==> config.mk <==
export PLATFORM = ihp-sg13g2
export DESIGN_NAME = multi_lane_cordic_stage
export DESIGN_NICKNAME = d
export VERILOG_FILES = /design/src/rtl/multi_lane_cordic_stage.sv
export SDC_FILE = /design/constraint.sdc
export NUM_CORES = 1
export LEC_CHECK = 0
export ABC_AREA = 1
export BUFFER_PORTS_ARGS = -buffer_cell sg13g2_buf_4
export CAP_MARGIN = 20
export CORE_MARGIN = 35
export CORE_UTILIZATION = 40
export CTS_CLUSTER_SIZE = 7
export DETAILED_ROUTE_END_ITERATION = 8
export PLACE_DENSITY = 0.73
export SLEW_MARGIN = 20
export SYNTH_ARGS = -nofsm -noshare
export SYNTH_HDL_FRONTEND = slang
export SYNTH_SLANG_ARGS = --single-unit
==> constraint.sdc <==
create_clock -name clk -period 1.7 [get_ports clk]
set_clock_uncertainty 0.1 [all_clocks]
set_input_delay 0.51 -clock clk [delete_from_list [all_inputs] [get_ports clk]]
set_output_delay 0.51 -clock clk [all_outputs]
set_load 0.03 [all_outputs]
==> src/rtl/multi_lane_cordic_stage.sv <==
// multi_lane_cordic_stage
// Takes N_CH packed operands, hands them one per cycle to a shared CORDIC
// pipeline, and gathers the in-order returns back into packed result and
// squared words. Collection runs in parallel with issue, so a short pipeline
// can start returning before the last channel has gone out.
module multi_lane_cordic_stage #(
  parameter int N_CH              = 4,
  parameter int CORDIC_DATA_WIDTH = 22,
  parameter int FLOAT_DATA_WIDTH  = 32,
  parameter int DEFAULT_INPUT     = 0
) (
  input  logic                                  clk,
  input  logic                                  rst,
  input  logic                                  clk_en,
  input  logic                                  start,
  input  logic [N_CH*CORDIC_DATA_WIDTH-1:0]     x_in,
  input  logic [N_CH*FLOAT_DATA_WIDTH-1:0]      sq_in,
  output logic                                  busy,
  output logic [CORDIC_DATA_WIDTH-1:0]          pipe_target,
  output logic [FLOAT_DATA_WIDTH-1:0]           pipe_square,
  output logic                                  pipe_start,
  input  logic [CORDIC_DATA_WIDTH-1:0]          pipe_result,
  input  logic [FLOAT_DATA_WIDTH-1:0]           pipe_squared,
  input  logic                                  pipe_valid,
  output logic [N_CH*CORDIC_DATA_WIDTH-1:0]     result,
  output logic [N_CH*FLOAT_DATA_WIDTH-1:0]      squared,
  output logic                                  valid,
  output logic                                  err
);

  localparam int CW = $clog2(N_CH) + 1;
  localparam int XW = N_CH * CORDIC_DATA_WIDTH;
  localparam int SW = N_CH * FLOAT_DATA_WIDTH;
  localparam logic [CW-1:0] LAST = CW'(N_CH - 1);

  typedef enum logic [1:0] {IDLE, ISSUE, COLLECT} state_t;

  state_t        state, state_nxt;
  logic [CW-1:0] issue_idx, issue_idx_nxt;
  logic [CW-1:0] collect_idx, collect_idx_nxt;
  logic [XW-1:0] x_lat;
  logic [SW-1:0] sq_lat;
  logic          accept, capture, last_issue, last_capture;

  // Next-state and counter advance; counters saturate at the last channel
  always_comb begin
    accept          = (state == IDLE) && start;
    capture         = (state != IDLE) && pipe_valid;
    last_issue      = (state == ISSUE) && (issue_idx == LAST);
    last_capture    = capture && (collect_idx == LAST);
    state_nxt       = state;
    issue_idx_nxt   = issue_idx;
    collect_idx_nxt = collect_idx;
    case (state)
      IDLE: begin
        if (start) begin
          state_nxt       = ISSUE;
          issue_idx_nxt   = '0;
          collect_idx_nxt = '0;
        end
      end
      ISSUE: begin
        if (!last_issue) issue_idx_nxt = issue_idx + CW'(1);
        if (capture && !last_capture) collect_idx_nxt = collect_idx + CW'(1);
        if (last_capture) state_nxt = IDLE;
        else if (last_issue) state_nxt = COLLECT;
      end
      COLLECT: begin
        if (capture && !last_capture) collect_idx_nxt = collect_idx + CW'(1);
        if (last_capture) state_nxt = IDLE;
      end
      default: state_nxt = IDLE;
    endcase
  end

  // Issue port: the latched channel selected by issue_idx while issuing, idle value otherwise
  always_comb begin
    pipe_start  = (state == ISSUE);
    pipe_target = CORDIC_DATA_WIDTH'(DEFAULT_INPUT);
    pipe_square = FLOAT_DATA_WIDTH'(DEFAULT_INPUT);
    if (state == ISSUE) begin
      for (int k = 0; k < N_CH; k++) begin
        if (issue_idx == CW'(k)) begin
          pipe_target = x_lat[k*CORDIC_DATA_WIDTH +: CORDIC_DATA_WIDTH];
          pipe_square = sq_lat[k*FLOAT_DATA_WIDTH +: FLOAT_DATA_WIDTH];
        end
      end
    end
  end

  // Operand capture on an accepted start only, so a start while busy cannot disturb them
  always_ff @(posedge clk) begin
    if (rst && clk_en && accept) begin
      x_lat  <= x_in;
      sq_lat <= sq_in;
    end
  end

  // Control state, status flags and result gathering
  always_ff @(posedge clk) begin
    if (!rst) begin
      state       <= IDLE;
      issue_idx   <= '0;
      collect_idx <= '0;
      busy        <= 1'b0;
      valid       <= 1'b0;
      err         <= 1'b0;
      result      <= '0;
      squared     <= '0;
    end else if (clk_en) begin
      state       <= state_nxt;
      issue_idx   <= issue_idx_nxt;
      collect_idx <= collect_idx_nxt;
      busy        <= (state_nxt != IDLE);
      valid       <= last_capture;
      // A return with nothing outstanding is latched until the next accepted start
      if ((state == IDLE) && pipe_valid) err <= 1'b1;
      else if (accept) err <= 1'b0;
      if (capture) begin
        for (int k = 0; k < N_CH; k++) begin
          if (collect_idx == CW'(k)) begin
            result[k*CORDIC_DATA_WIDTH +: CORDIC_DATA_WIDTH] <= pipe_result;
            squared[k*FLOAT_DATA_WIDTH +: FLOAT_DATA_WIDTH]  <= pipe_squared;
          end
        end
      end
    end
  end

endmodule

==> results of run 1 <==
cells by family after synthesis:
logic type	share of synthesized area, %
AO/OA/AOI/OAI	16.2
buffers and inverters	8.37
flip-flops	62.4
multiplexers	11.3
other	0.0209
AND/OR/NAND/NOR	1.72
metal layers:
metal   share of wire [%]  GRT usage [%]
Metal2                 48           20.9
Metal4                2.0          0.186
Metal5                  0              0
Metal3                 50           16.9
metrics by stage:
stage | setup TNS (ns) | setup slack [ns]
2_1_floorplan | 0 | 0.106
3_3_place_gp | -0.0746 | -0.0433
3_5_place_dp | -0.424 | -0.0610
4_1_cts | -13.51 | -0.303
5_1_grt | -17.99 | -0.395
6_report | -11.85 | -0.284
where the power goes:
group / total [mW] / internal (mW) / switching, mW
logic: 2.39 / 1.37 / 1.03
clock network: 10.3 / 7.00 / 3.32
registers: 16.1 / 15.6 / 0.478
total: 28.8 / 24.0 / 4.82
what timing repair did:
| action | CTS | global route |
|---|---|---|
| setup endpoints to repair | 54 | 54 |
| gates resized for setup | 76 | 52 |
| cloned | 0 | 0 |
| pin swaps | 26 | 32 |
| setup buffers | 7 | 10 |
state kept, by name, summed over array words and instances (netlist names), 2 cells and up:
name and flops:
collect_idx 3, issue_idx 3, result 88, sq_lat 128, squared 128, state 2, x_lat 88
layout make-up:
type	instances	area [um^2]	share of cell area, %
repair buffers	804	11700	22.6
inverters	230	1260	2.43
clock buffers	82	3720	7.16
tie cells	443	3220	6.19
multi-input cells	890	10300	19.8
flip-flops and latches	443	21700	41.8
path summary, 6_finish.rpt:
path	endpoint	slack, ns	cells after the start
worst max register to register	result[8]$_SDFFE_PN0P_	0.20	8
worst min-delay path	squared[108]$_SDFFE_PN0P_	0.19	2
worst max-delay path	pipe_square[5]	-0.28	7
worst min register to register	squared[108]$_SDFFE_PN0P_	0.19	2
Yosys cell counts (all sizes together):
cell type	count
and2	1
a22oi	108
inv	230
nor3	7
buf	130
a21oi	275
nand3	10
o21ai	217
mux2	216
tiehi	1
nand2	38
nor2	11
dfrbpq	443
nor2b	7
critical path, stage by stage, from the launching register on:
cell and delay [ns]:
dfrbpq_2 0.20, buf_2 0.09, nor3_2 0.15, buf_8 0.15, buf_2 0.13, a22oi_1 0.08, a21oi_1 0.11, buf_4 0.14
==> results.md, run 1 <==
- Final clock period utilization by the worst path: 117%
- P_leak: 2610 nW
- Failing checks: fanout limit, setup timing
- Share of the yosys chip area belonging to registers: between 60% and 70%
- Initial Util: 40.5%
- Relative slew slack: between 90% and 100%
- Most frequent cells in the layout: buf_4, tiehi, dfrbpq_1, a21oi_1, inv_1
- Clk pin slew, worst setup/hold paths: ~0.02 ns
- VDD IR max: approximately 0.0082 V
- Final Hold Vio Count: 0
- Finished layout cell area: 0.0519 mm^2
- Layout net count: 3168
- Crit Path Class: reg2out
- Core Area: around 0.086 mm^2
- Tapcells inserted: 0
- Initial antenna violation count: 0
- TritonRoute pass-1 iters: 4
- Rows: 77
- CP max FO: 7
- Actual slew at the worst max-slew pin: between 0.2 and 0.25 ns
- Wirelength, routed: just under 100 mm
- Final Instance Count excl. Fillers: 2892
- IO buf count: 548
- Vias: between 15000 and 20000
- Post-synth top area share: between 60% and 70%
- Post-layout util: approximately three fifths
- Clock Latency Late Sink: between 0.3 and 0.4 ns
- Pwr per Cell Area: between 500 and 600 mW/mm^2
- RR Startpoint: state[0]$_SDFFE_PN0P_
- Hold wc startpoint: squared[108]$_SDFFE_PN0P_
- Detail Route Antenna Nets: 0
- DRC Markers: 0
- H-tree depth: 4
- Most common cell after layout, fill and taps aside: buf_4
- Vias per std cell: around 5.4
- Metal4 wire len: 2.03 mm
- Top post-synthesis cells by area: dfrbpq_1, mux2_1, a21oi_1
- Synth unique cells: 22
- Cell taking the most area after synthesis: dfrbpq_1
- WL Metal3: ~49 mm
- Hold_buf cts: 0
- DR iter-0 viols: ~800
- Ant. Diodes: 0
- Grt ovf: 0
- Routability cong.: between 0.6 and 0.7
- Post-Place Cells: roughly 2800
- Routed length on Metal2: approximately 48 mm
- Clock sink count: around 440
- Clock buffer count from CTS: 81
- Die Ht: 365 um
- Mapped Avg Cell Area: 20.5 um^2
- RSZ-0062 raised after global routing: yes
- Routed wire length per instance: roughly 34 um
- Highest clock rate: 504 MHz
- Critical Path Source Type: register
- DIE AREA: 0.133 mm^2
- Hold_ws: approximately 0.19 ns
- Max-fanout violation count: 1
- GRT Total Usage: under 10%
- Outcome: complete, but fails checks
- Cell count after synthesis: approximately 1700
- Critical path required time: about 1.1 ns
- Share of cells above drive strength 1: between 20% and 30%
- Pwr Total: slightly below 30 mW
- Yosys Warn Count: 1
- HP Class: reg2reg
- Max-cap violations: 0
- Netlist Area Pre-Place: 0.0348 mm^2
- Fillers: between 4000 and 5000
- Layout area overhead: 49.3%
- Max clock buf depth: 3
- Worst Setup SP: issue_idx[1]$_SDFFE_PN0P_
- Post-DP HPWL: approximately 80 mm
- CTS root buf: buf_16
- Min setup slack post-route: -0.284 ns
- Post-route minimum period: 1.98 ns
- Largest net degree at the start of global routing: 17
- Final setup vio count: 54
- Critical path capture point type: primary output
- TritonCTS clock tree: built
- Slew Limit Fails: 0
- Number of global-route vias before repair: 16500
- Die X: roughly 360 um
- Placed Instance Area: 0.0469 mm^2
- Seq cells post-synth: 443
- I/O pins: around 550
- First-pass GRT wire length: 138 mm
- Arrival @ worst endpoint: approximately 1.4 ns
(Power assumes the default switching activity.)
==> run 2, diff against run 1 <==
--- a/config.mk
+++ b/config.mk
@@ -12,7 +12,9 @@
 export CORE_UTILIZATION = 40
 export CTS_CLUSTER_SIZE = 7
 export DETAILED_ROUTE_END_ITERATION = 8
+export HOLD_SLACK_MARGIN = 0.12
 export PLACE_DENSITY = 0.73
+export SKIP_LAST_GASP = 1
 export SLEW_MARGIN = 20
 export SYNTH_ARGS = -nofsm -noshare
 export SYNTH_HDL_FRONTEND = slang
==> run 2 against run 1 <==
  * The flow still finishes with violations (fanout limit, setup timing)
  * Combinational power about the same
  * Critical path depth up 1
  * Hold slack about the same
  * Final cell count about the same
  * Register-to-register slack about the same
  * Sequential cell count unchanged
  * Design area down 0.24%
  * Utilization down 0.14 points
  * Clock power about the same
  * Sequential share of layout area up 0.10 points
  * Critical path type unchanged
  * Largest cell class unchanged
==> results.md, run 2 (same netlist as run 1, synthesis figures left out) <==
- Most common cell after layout, fill and taps aside: buf_4
- Initial antenna violation count: 0 (unchanged)
- Family with the most delay on the worst path: buffers and inverters
- Finished layout cell area: 0.0518 mm^2 (-0.24%)
- Critical path required time: 1.09 ns (about the same)
- Total internal power: 24.0 mW (-0.13%)
- Initial Util: 40.5% (unchanged)
- Hold_ws: 0.187 ns (-0.000137 ns)
- IO buf count: 548 (unchanged)
- Crit-path cells: buf_2 -> nor3_2 -> buf_8 -> buf_8 -> buf_1 -> a22oi_1 -> a21oi_2 -> buf_8
- P_sw: 4.81 mW (-0.22%)
- Hold wc startpoint: squared[108]$_SDFFE_PN0P_
- RSZ-0062 raised after global routing: yes
- Most frequent cells in the layout: buf_4, tiehi, dfrbpq_1, a21oi_1, inv_1
- RR Startpoint: state[0]$_SDFFE_PN0P_
- Biggest regs: sq_lat x128, squared x128
- Layout net count: 3167 (-0.032%)
- Clock Latency Late Sink: 0.33 ns (about the same)
- Routability cong.: 0.633 (unchanged)
- Failing checks: fanout limit, setup timing
- I/O pins: 549 (unchanged)
- Critical path capture point type: primary output
- Slew Limit Fails: 0 (unchanged)
- TNS Setup: -11.32 ns (+0.529 ns)
- Post-Place Cells: 2794 (unchanged)
- Final Hold Vio Count: 0 (unchanged)
- Rows: 77 (unchanged)
- Relative slew slack: 90.5% (-0.17 points)
- HP Class: reg2reg
- CP max FO: 8 (+1)
- Detail Route Antenna Nets: 0 (unchanged)
- Clock buffer count from CTS: 81 (unchanged)
- Final Instance Count excl. Fillers: 2891 (-0.035%)
- Clk pin slew, worst setup/hold paths: 0.02 ns (about the same)
- Max-fanout violation count: 1 (unchanged)
- Worst path slowest cell: dfrbpq_2
- Placed Instance Area: 0.0469 mm^2 (unchanged)
- Post-route minimum period: 1.97 ns (-0.0135 ns)
- Crit path top cell by count: buf_8
- CTS root buf: buf_16
- H-tree depth: 4 (unchanged)
- Switching Fraction: 16.7% (about the same)
- Critical Path Source Type: register
- Vias: 15800 (+0.43%)
- Core Area: 0.0858 mm^2 (unchanged)
- Grt ovf: 0 (unchanged)
- Post-Place Worst Slack: -0.0610 ns (unchanged)
- P_leak: 2620 nW (+0.21%)
- Reg2reg path depth: 8 (unchanged)
- WP buf/inv: 5 (+1)
- Arrival @ worst endpoint: 1.36 ns (about the same)
- Outcome: complete, but fails checks
- Tapcells inserted: 0 (unchanged)
- Worst flop-to-flop path endpoint: result[8]$_SDFFE_PN0P_
- Comb power frac: 8.2% (about the same)
- Max-cap violations: 0 (unchanged)
- GRT Total Usage: 9.41% (about the same)
- DIE AREA: 0.133 mm^2 (unchanged)
- Min setup slack post-route: -0.271 ns (+0.0135 ns)
- Register share of total power: 56.0% (about the same)
- Min-Delay Path Depth: 2 (unchanged)
- TritonCTS clock tree: built
- Clock sink count: 443 (unchanged)
- Die Ht: 365 um (unchanged)
- Slowest stage delay, CP: 0.20 ns (about the same)
- Die X: 365 um (unchanged)
- TritonRoute pass-1 iters: 5 (+1)
- Final clock period utilization by the worst path: 116% (-0.79 points)
- Routed wire length per instance: 34.2 um (about the same)
- Layout area overhead: 49.0%
- Ant. Diodes: 0 (unchanged)
- Final setup vio count: 54 (unchanged)
- Wirelength, routed: 98.9 mm (about the same)
- Actual slew at the worst max-slew pin: 0.238 ns (+0.00419 ns)
- Crit Path Class: reg2out
- Highest clock rate: 507 MHz (+0.68%)
- Vias per std cell: 5.46 (+0.46%)
- Clock share of power: 35.8% (about the same)
- Largest net degree at the start of global routing: 17 (unchanged)
- Number of global-route vias before repair: 16400 (-0.067%)
- Hold Path End: squared[108]$_SDFFE_PN0P_
- First-pass GRT wire length: 138 mm (about the same)
- R2R setup slack: 0.20 ns (about the same)
- Share of cells above drive strength 1: 27.5% (-0.27 points)
- Hold_buf cts: 0 (unchanged)
- DRC Markers: 0 (unchanged)
- DR iter-0 viols: 783 (+0.77%)
- VDD IR max: 0.00816 V (about the same)
- Post-DP HPWL: 82.0 mm (unchanged)
- Max clock buf depth: 3 (unchanged)
- Pwr per Cell Area: 555 mW/mm^2 (about the same)
[run 2: power by group through the flow]
stage          sequential [mW]  combinational, mW  clock (mW)
2_1_floorplan             16.0               1.28           0
3_3_place_gp              16.2               2.16           0
3_5_place_dp              16.2               2.21           0
4_1_cts                   16.1               2.29        10.4
5_1_grt                   16.2               2.55        10.8
6_report                  16.1               2.36        10.3
[run 2: worst reg2reg max path, stage delays in order, from the launching register on]
cell	delay, ns
dfrbpq_1	0.18
buf_1	0.14
nor2_2	0.11
nor3_2	0.14
nand2_1	0.20
buf_4	0.15
buf_1	0.15
o21ai_1	0.14
a21oi_1	0.06
[run 2: area by class of cell]
| cell class | instances | area (um^2) |
|---|---|---|
| repair buffers | 803 | 11600 |
| multi-input cells | 890 | 10300 |
| clock buffers | 82 | 3720 |
| tie cells | 443 | 3220 |
| fillers | 4159 | 34000 |
| flip-flops and latches | 443 | 21700 |
| inverters | 230 | 1260 |
[run 2: worst max-delay path by stage]
stage | startpoint | end | depth (start not counted)
floorplan | state[0]$_SDFFE_PN0P_ | pipe_square[0] | 6
global placement | issue_idx[1]$_SDFFE_PN0P_ | pipe_square[1] | 8
detailed placement | issue_idx[1]$_SDFFE_PN0P_ | pipe_square[1] | 8
CTS | issue_idx[1]$_SDFFE_PN0P_ | pipe_target[1] | 8
global route | issue_idx[1]$_SDFFE_PN0P_ | pipe_square[1] | 8
finish | issue_idx[1]$_SDFFE_PN0P_ | pipe_square[1] | 8
[run 2: timing repair]
| item | in CTS | in global routing |
|---|---|---|
| setup endpoints to repair | 54 | 54 |
| setup buffers | 7 | 10 |
| pin swaps | 26 | 36 |
| gates resized for setup | 74 | 40 |
[run 2: metal layers]
metal | vias to the layer above | wire length [um] | track usage [%]
Metal1 | 8143 | - | -
Metal2 | 7287 | 47300 | 20.9
Metal3 | 347 | 49200 | 16.8
Metal4 | 6 | 2440 | 0.186
Metal5 | - | 20 | 0
[run 2: per-stage QoR]
stage	power, mW	util [%]
2_1_floorplan	17.3	-
3_3_place_gp	18.3	54.7
3_5_place_dp	18.4	54.7
4_1_cts	28.8	59.9
5_1_grt	29.5	60.4
6_report	28.8	60.4
==> run 3, diff against run 2 <==
--- a/config.mk
+++ b/config.mk
@@ -5,15 +5,16 @@
 export SDC_FILE = /design/constraint.sdc
 export NUM_CORES = 1
 export LEC_CHECK = 0
-export ABC_AREA = 1
+export ABC_AREA = 0
 export BUFFER_PORTS_ARGS = -buffer_cell sg13g2_buf_4
 export CAP_MARGIN = 20
 export CORE_MARGIN = 35
 export CORE_UTILIZATION = 40
 export CTS_CLUSTER_SIZE = 7
 export DETAILED_ROUTE_END_ITERATION = 8
+export GPL_TIMING_DRIVEN = 0
 export HOLD_SLACK_MARGIN = 0.12
-export PLACE_DENSITY = 0.73
+export PLACE_DENSITY = 0.72
 export SKIP_LAST_GASP = 1
 export SLEW_MARGIN = 20
 export SYNTH_ARGS = -nofsm -noshare
==> run 3 against run 2 <==
  * The flow still finishes with violations (fanout limit, setup timing)
  * Register-to-register slack got worse by 0.14 ns
  * Sequential share of layout area fell by 3.6 points
  * Synthesized cell count rose by 7.1%
  * Critical path depth rose by 1
  * Setup slack got worse by 0.064 ns
  * Global-route usage rose by 1.2 points
  * Die area rose by 8.1%
  * Via count rose by 9.8%
  * Final cell count rose by 5.6%
  * Design area rose by 9.5%
  * Wire length rose by 21%
  * Fmax fell by 3.1%
==> results.md, run 3 <==
- Outcome: complete, but fails checks
- Failing checks: fanout limit, setup timing
- TritonRoute pass-1 iters: 5 (unchanged)
- Initial Util: 40.5% (-0.080 points)
- Vias: 17300 (+9.8%)
- CP max FO: 8 (unchanged)
- Grt ovf: 0 (unchanged)
- Critical path required time: 1.09 ns (about the same)
- Netlist Area Pre-Place: 0.0383 mm^2 (+10%)
- Routed wire length per instance: 39.4 um (+15%)
- DR iter-0 viols: 1010 (+29%)
- Min-Delay Path Depth: 2 (unchanged)
- Max clock buf depth: 3 (unchanged)
- Top_reg_cell synth: dfrbpq_1
- Die X: 379 um (+4.0%)
- Initial antenna violation count: 0 (unchanged)
- Post-DP HPWL: 100 mm (+22%)
- Crit-path cells: buf_8 -> buf_1 -> buf_8 -> buf_8 -> nand3b_1 -> a21oi_2 -> a221oi_1 -> nor2_1 -> buf_4
- DIE AREA: 0.144 mm^2 (+8.1%)
- Relative slew slack: 87.4% (-3.1 points)
- Placed Instance Area: 0.0505 mm^2 (+7.5%)
- GRT Total Usage: 10.6% (+1.2 points)
- Wirelength, routed: 120 mm (+21%)
- Final setup vio count: 54 (unchanged)
- Vias per std cell: 5.68 (+4.0%)
- Reg2reg path depth: 11 (+3)
- Post-route minimum period: 2.03 ns (+0.0635 ns)
- Clk pin slew, worst setup/hold paths: 0.03 ns (about the same)
- Slew Limit Fails: 0 (unchanged)
- Clock buffer count from CTS: 81 (unchanged)
- Family with the most delay on the worst path: buffers and inverters
- Critical path depth: 9 (+1)
- RSZ-0062 raised after global routing: yes
- TritonCTS clock tree: built
- H-tree depth: 4 (unchanged)
- Final Hold Vio Count: 0 (unchanged)
- Largest net degree at the start of global routing: 17 (unchanged)
- Max-fanout violation count: 1 (unchanged)
- Tapcells inserted: 0 (unchanged)
- Share of cells above drive strength 1: 29.7% (+2.3 points)
- Cell count after synthesis: 1815 (+7.1%)
- Highest clock rate: 492 MHz (-3.1%)
- Seq cells post-synth: 443 (unchanged)
- Slowest stage delay, CP: 0.22 ns (+0.02 ns)
- Clock Latency Late Sink: 0.33 ns (about the same)
- Max-cap violations: 0 (unchanged)
- Pwr per Cell Area: 509 mW/mm^2 (-8.3%)
- Actual slew at the worst max-slew pin: 0.315 ns (+0.0768 ns)
- CTS root buf: buf_16
- Top cells by count, synth: dfrbpq_1, a21oi_1, nand2_1, nand2b_1, mux2_1
- Yosys Warn Count: 1 (unchanged)
- P_leak: 2930 nW (+12%)
- Layout area overhead: 48.1%
- Arrival @ worst endpoint: 1.42 ns (+0.06 ns)
- Share of the yosys chip area belonging to registers: 56.7% (-5.7 points)
- Die Ht: 379 um (+4.0%)
- Crit Path Class: reg2out
- Mapped Avg Cell Area: 21.1 um^2 (+2.8%)
- Worst Setup SP: issue_idx[0]$_SDFFE_PN0P_
- VDD IR max: 0.0138 V (+69%)
- Post-synth top area share: 56.7% (-5.7 points)
- I/O pins: 549 (unchanged)
- Number of global-route vias before repair: 18400 (+12%)
- DRC Markers: 0 (unchanged)
- Core Area: 0.0946 mm^2 (+10%)
- Ant. Diodes: 0 (unchanged)
- Post-Place Worst Slack: -1.01 ns (-0.948 ns)
- TNS Setup: -14.74 ns (-3.42 ns)
- RR Startpoint: state[1]$_SDFFE_PN0P_
- Worst path slowest cell: dfrbpq_2
- Final clock period utilization by the worst path: 120% (+3.7 points)
- Synth unique cells: 30 (+36%)
- Routability cong.: 0.631 (-0.30%)
- Rows: 81 (+5.2%)
- Most frequent cells in the layout: buf_4, tiehi, dfrbpq_1, a21oi_1, nand2_1
- Most common cell after layout, fill and taps aside: buf_4
- Top-count cell post-synth: dfrbpq_1
- Min setup slack post-route: -0.334 ns (-0.0635 ns)
- Hold wc startpoint: squared[24]$_SDFFE_PN0P_
- Cell taking the most area after synthesis: dfrbpq_1
- WP buf/inv: 5 (unchanged)
- Crit path top cell by count: buf_8
- HP Class: reg2reg
- Layout net count: 3328 (+5.1%)
- Top post-synthesis cells by area: dfrbpq_1, mux2_1, a21oi_1
- Critical Path Source Type: register
- Finished layout cell area: 0.0567 mm^2 (+9.5%)
- Clock sink count: 443 (unchanged)
- Critical path capture point type: primary output
- Biggest regs: sq_lat x128, squared x128
- IO buf count: 547 (-0.18%)
- Detail Route Antenna Nets: 0 (unchanged)
- First-pass GRT wire length: 167 mm (+21%)
- R2R setup slack: 0.06 ns (-0.14 ns)
run 3: kinds of logic after synthesis:
family | Yosys count | synth area share (%)
simple gates | 638 | 15.1
flops | 443 | 56.7
compound gates | 349 | 9.18
mux | 216 | 10.2
buf+inv | 168 | 8.83
other cells | 1 | 0.0190
run 3: per-stage QoR:
stage	total power [mW]	std cells	hold slack [ns]	utilization, %
after floorplan	17.3	2257	0.199	-
after global placement	18.2	2804	0.195	52.2
after detailed placement	18.3	2948	0.197	53.3
after CTS	28.8	3040	0.201	59.2
after global routing	29.6	3052	0.179	59.9
final	28.9	3052	0.204	59.9
run 3: report_power, final:
group,internal [mW],switching [mW]
Sequential,15.6,0.443
Clock,7.00,3.41
Combinational,1.47,0.980
run 3: cell type report:
type	count	area (um^2)
fillers	4623	37900
flip-flops and latches	443	21700
multi-input cells	1203	13400
repair buffers	722	10800
plain buffers	153	3810
clock buffers	82	3720
tie cells	443	3220
inverters	6	39.9
run 3: final timing paths:
path,endpoint
max,pipe_target[15]
min reg2reg,squared[24]$_SDFFE_PN0P_
max reg2reg,x_lat[58]$_DFFE_PP_
min,squared[24]$_SDFFE_PN0P_
run 3: worst min-delay path: cells and delay by family, from the launching register on:
kind	cells	cell delay (ns)
flops	1	0.18
compound gates	1	0.05
simple gates	1	0.04
run 3: timing repair:
item                                   CTS  global route
resized for setup                      262            74
hold buffers                             0             0
setup buffers                           15            16
setup endpoints to repair              297           161
pin swaps                               64            58
endpoints found under the hold margin    0             0
run 3: layer usage:
metal	vias up	wire length [um]	GRT usage [%]
Metal1	8670	-	-
Metal2	8282	59300	24.4
Metal3	373	58100	18.5
Metal4	6	2690	0.145
Metal5	-	15	0
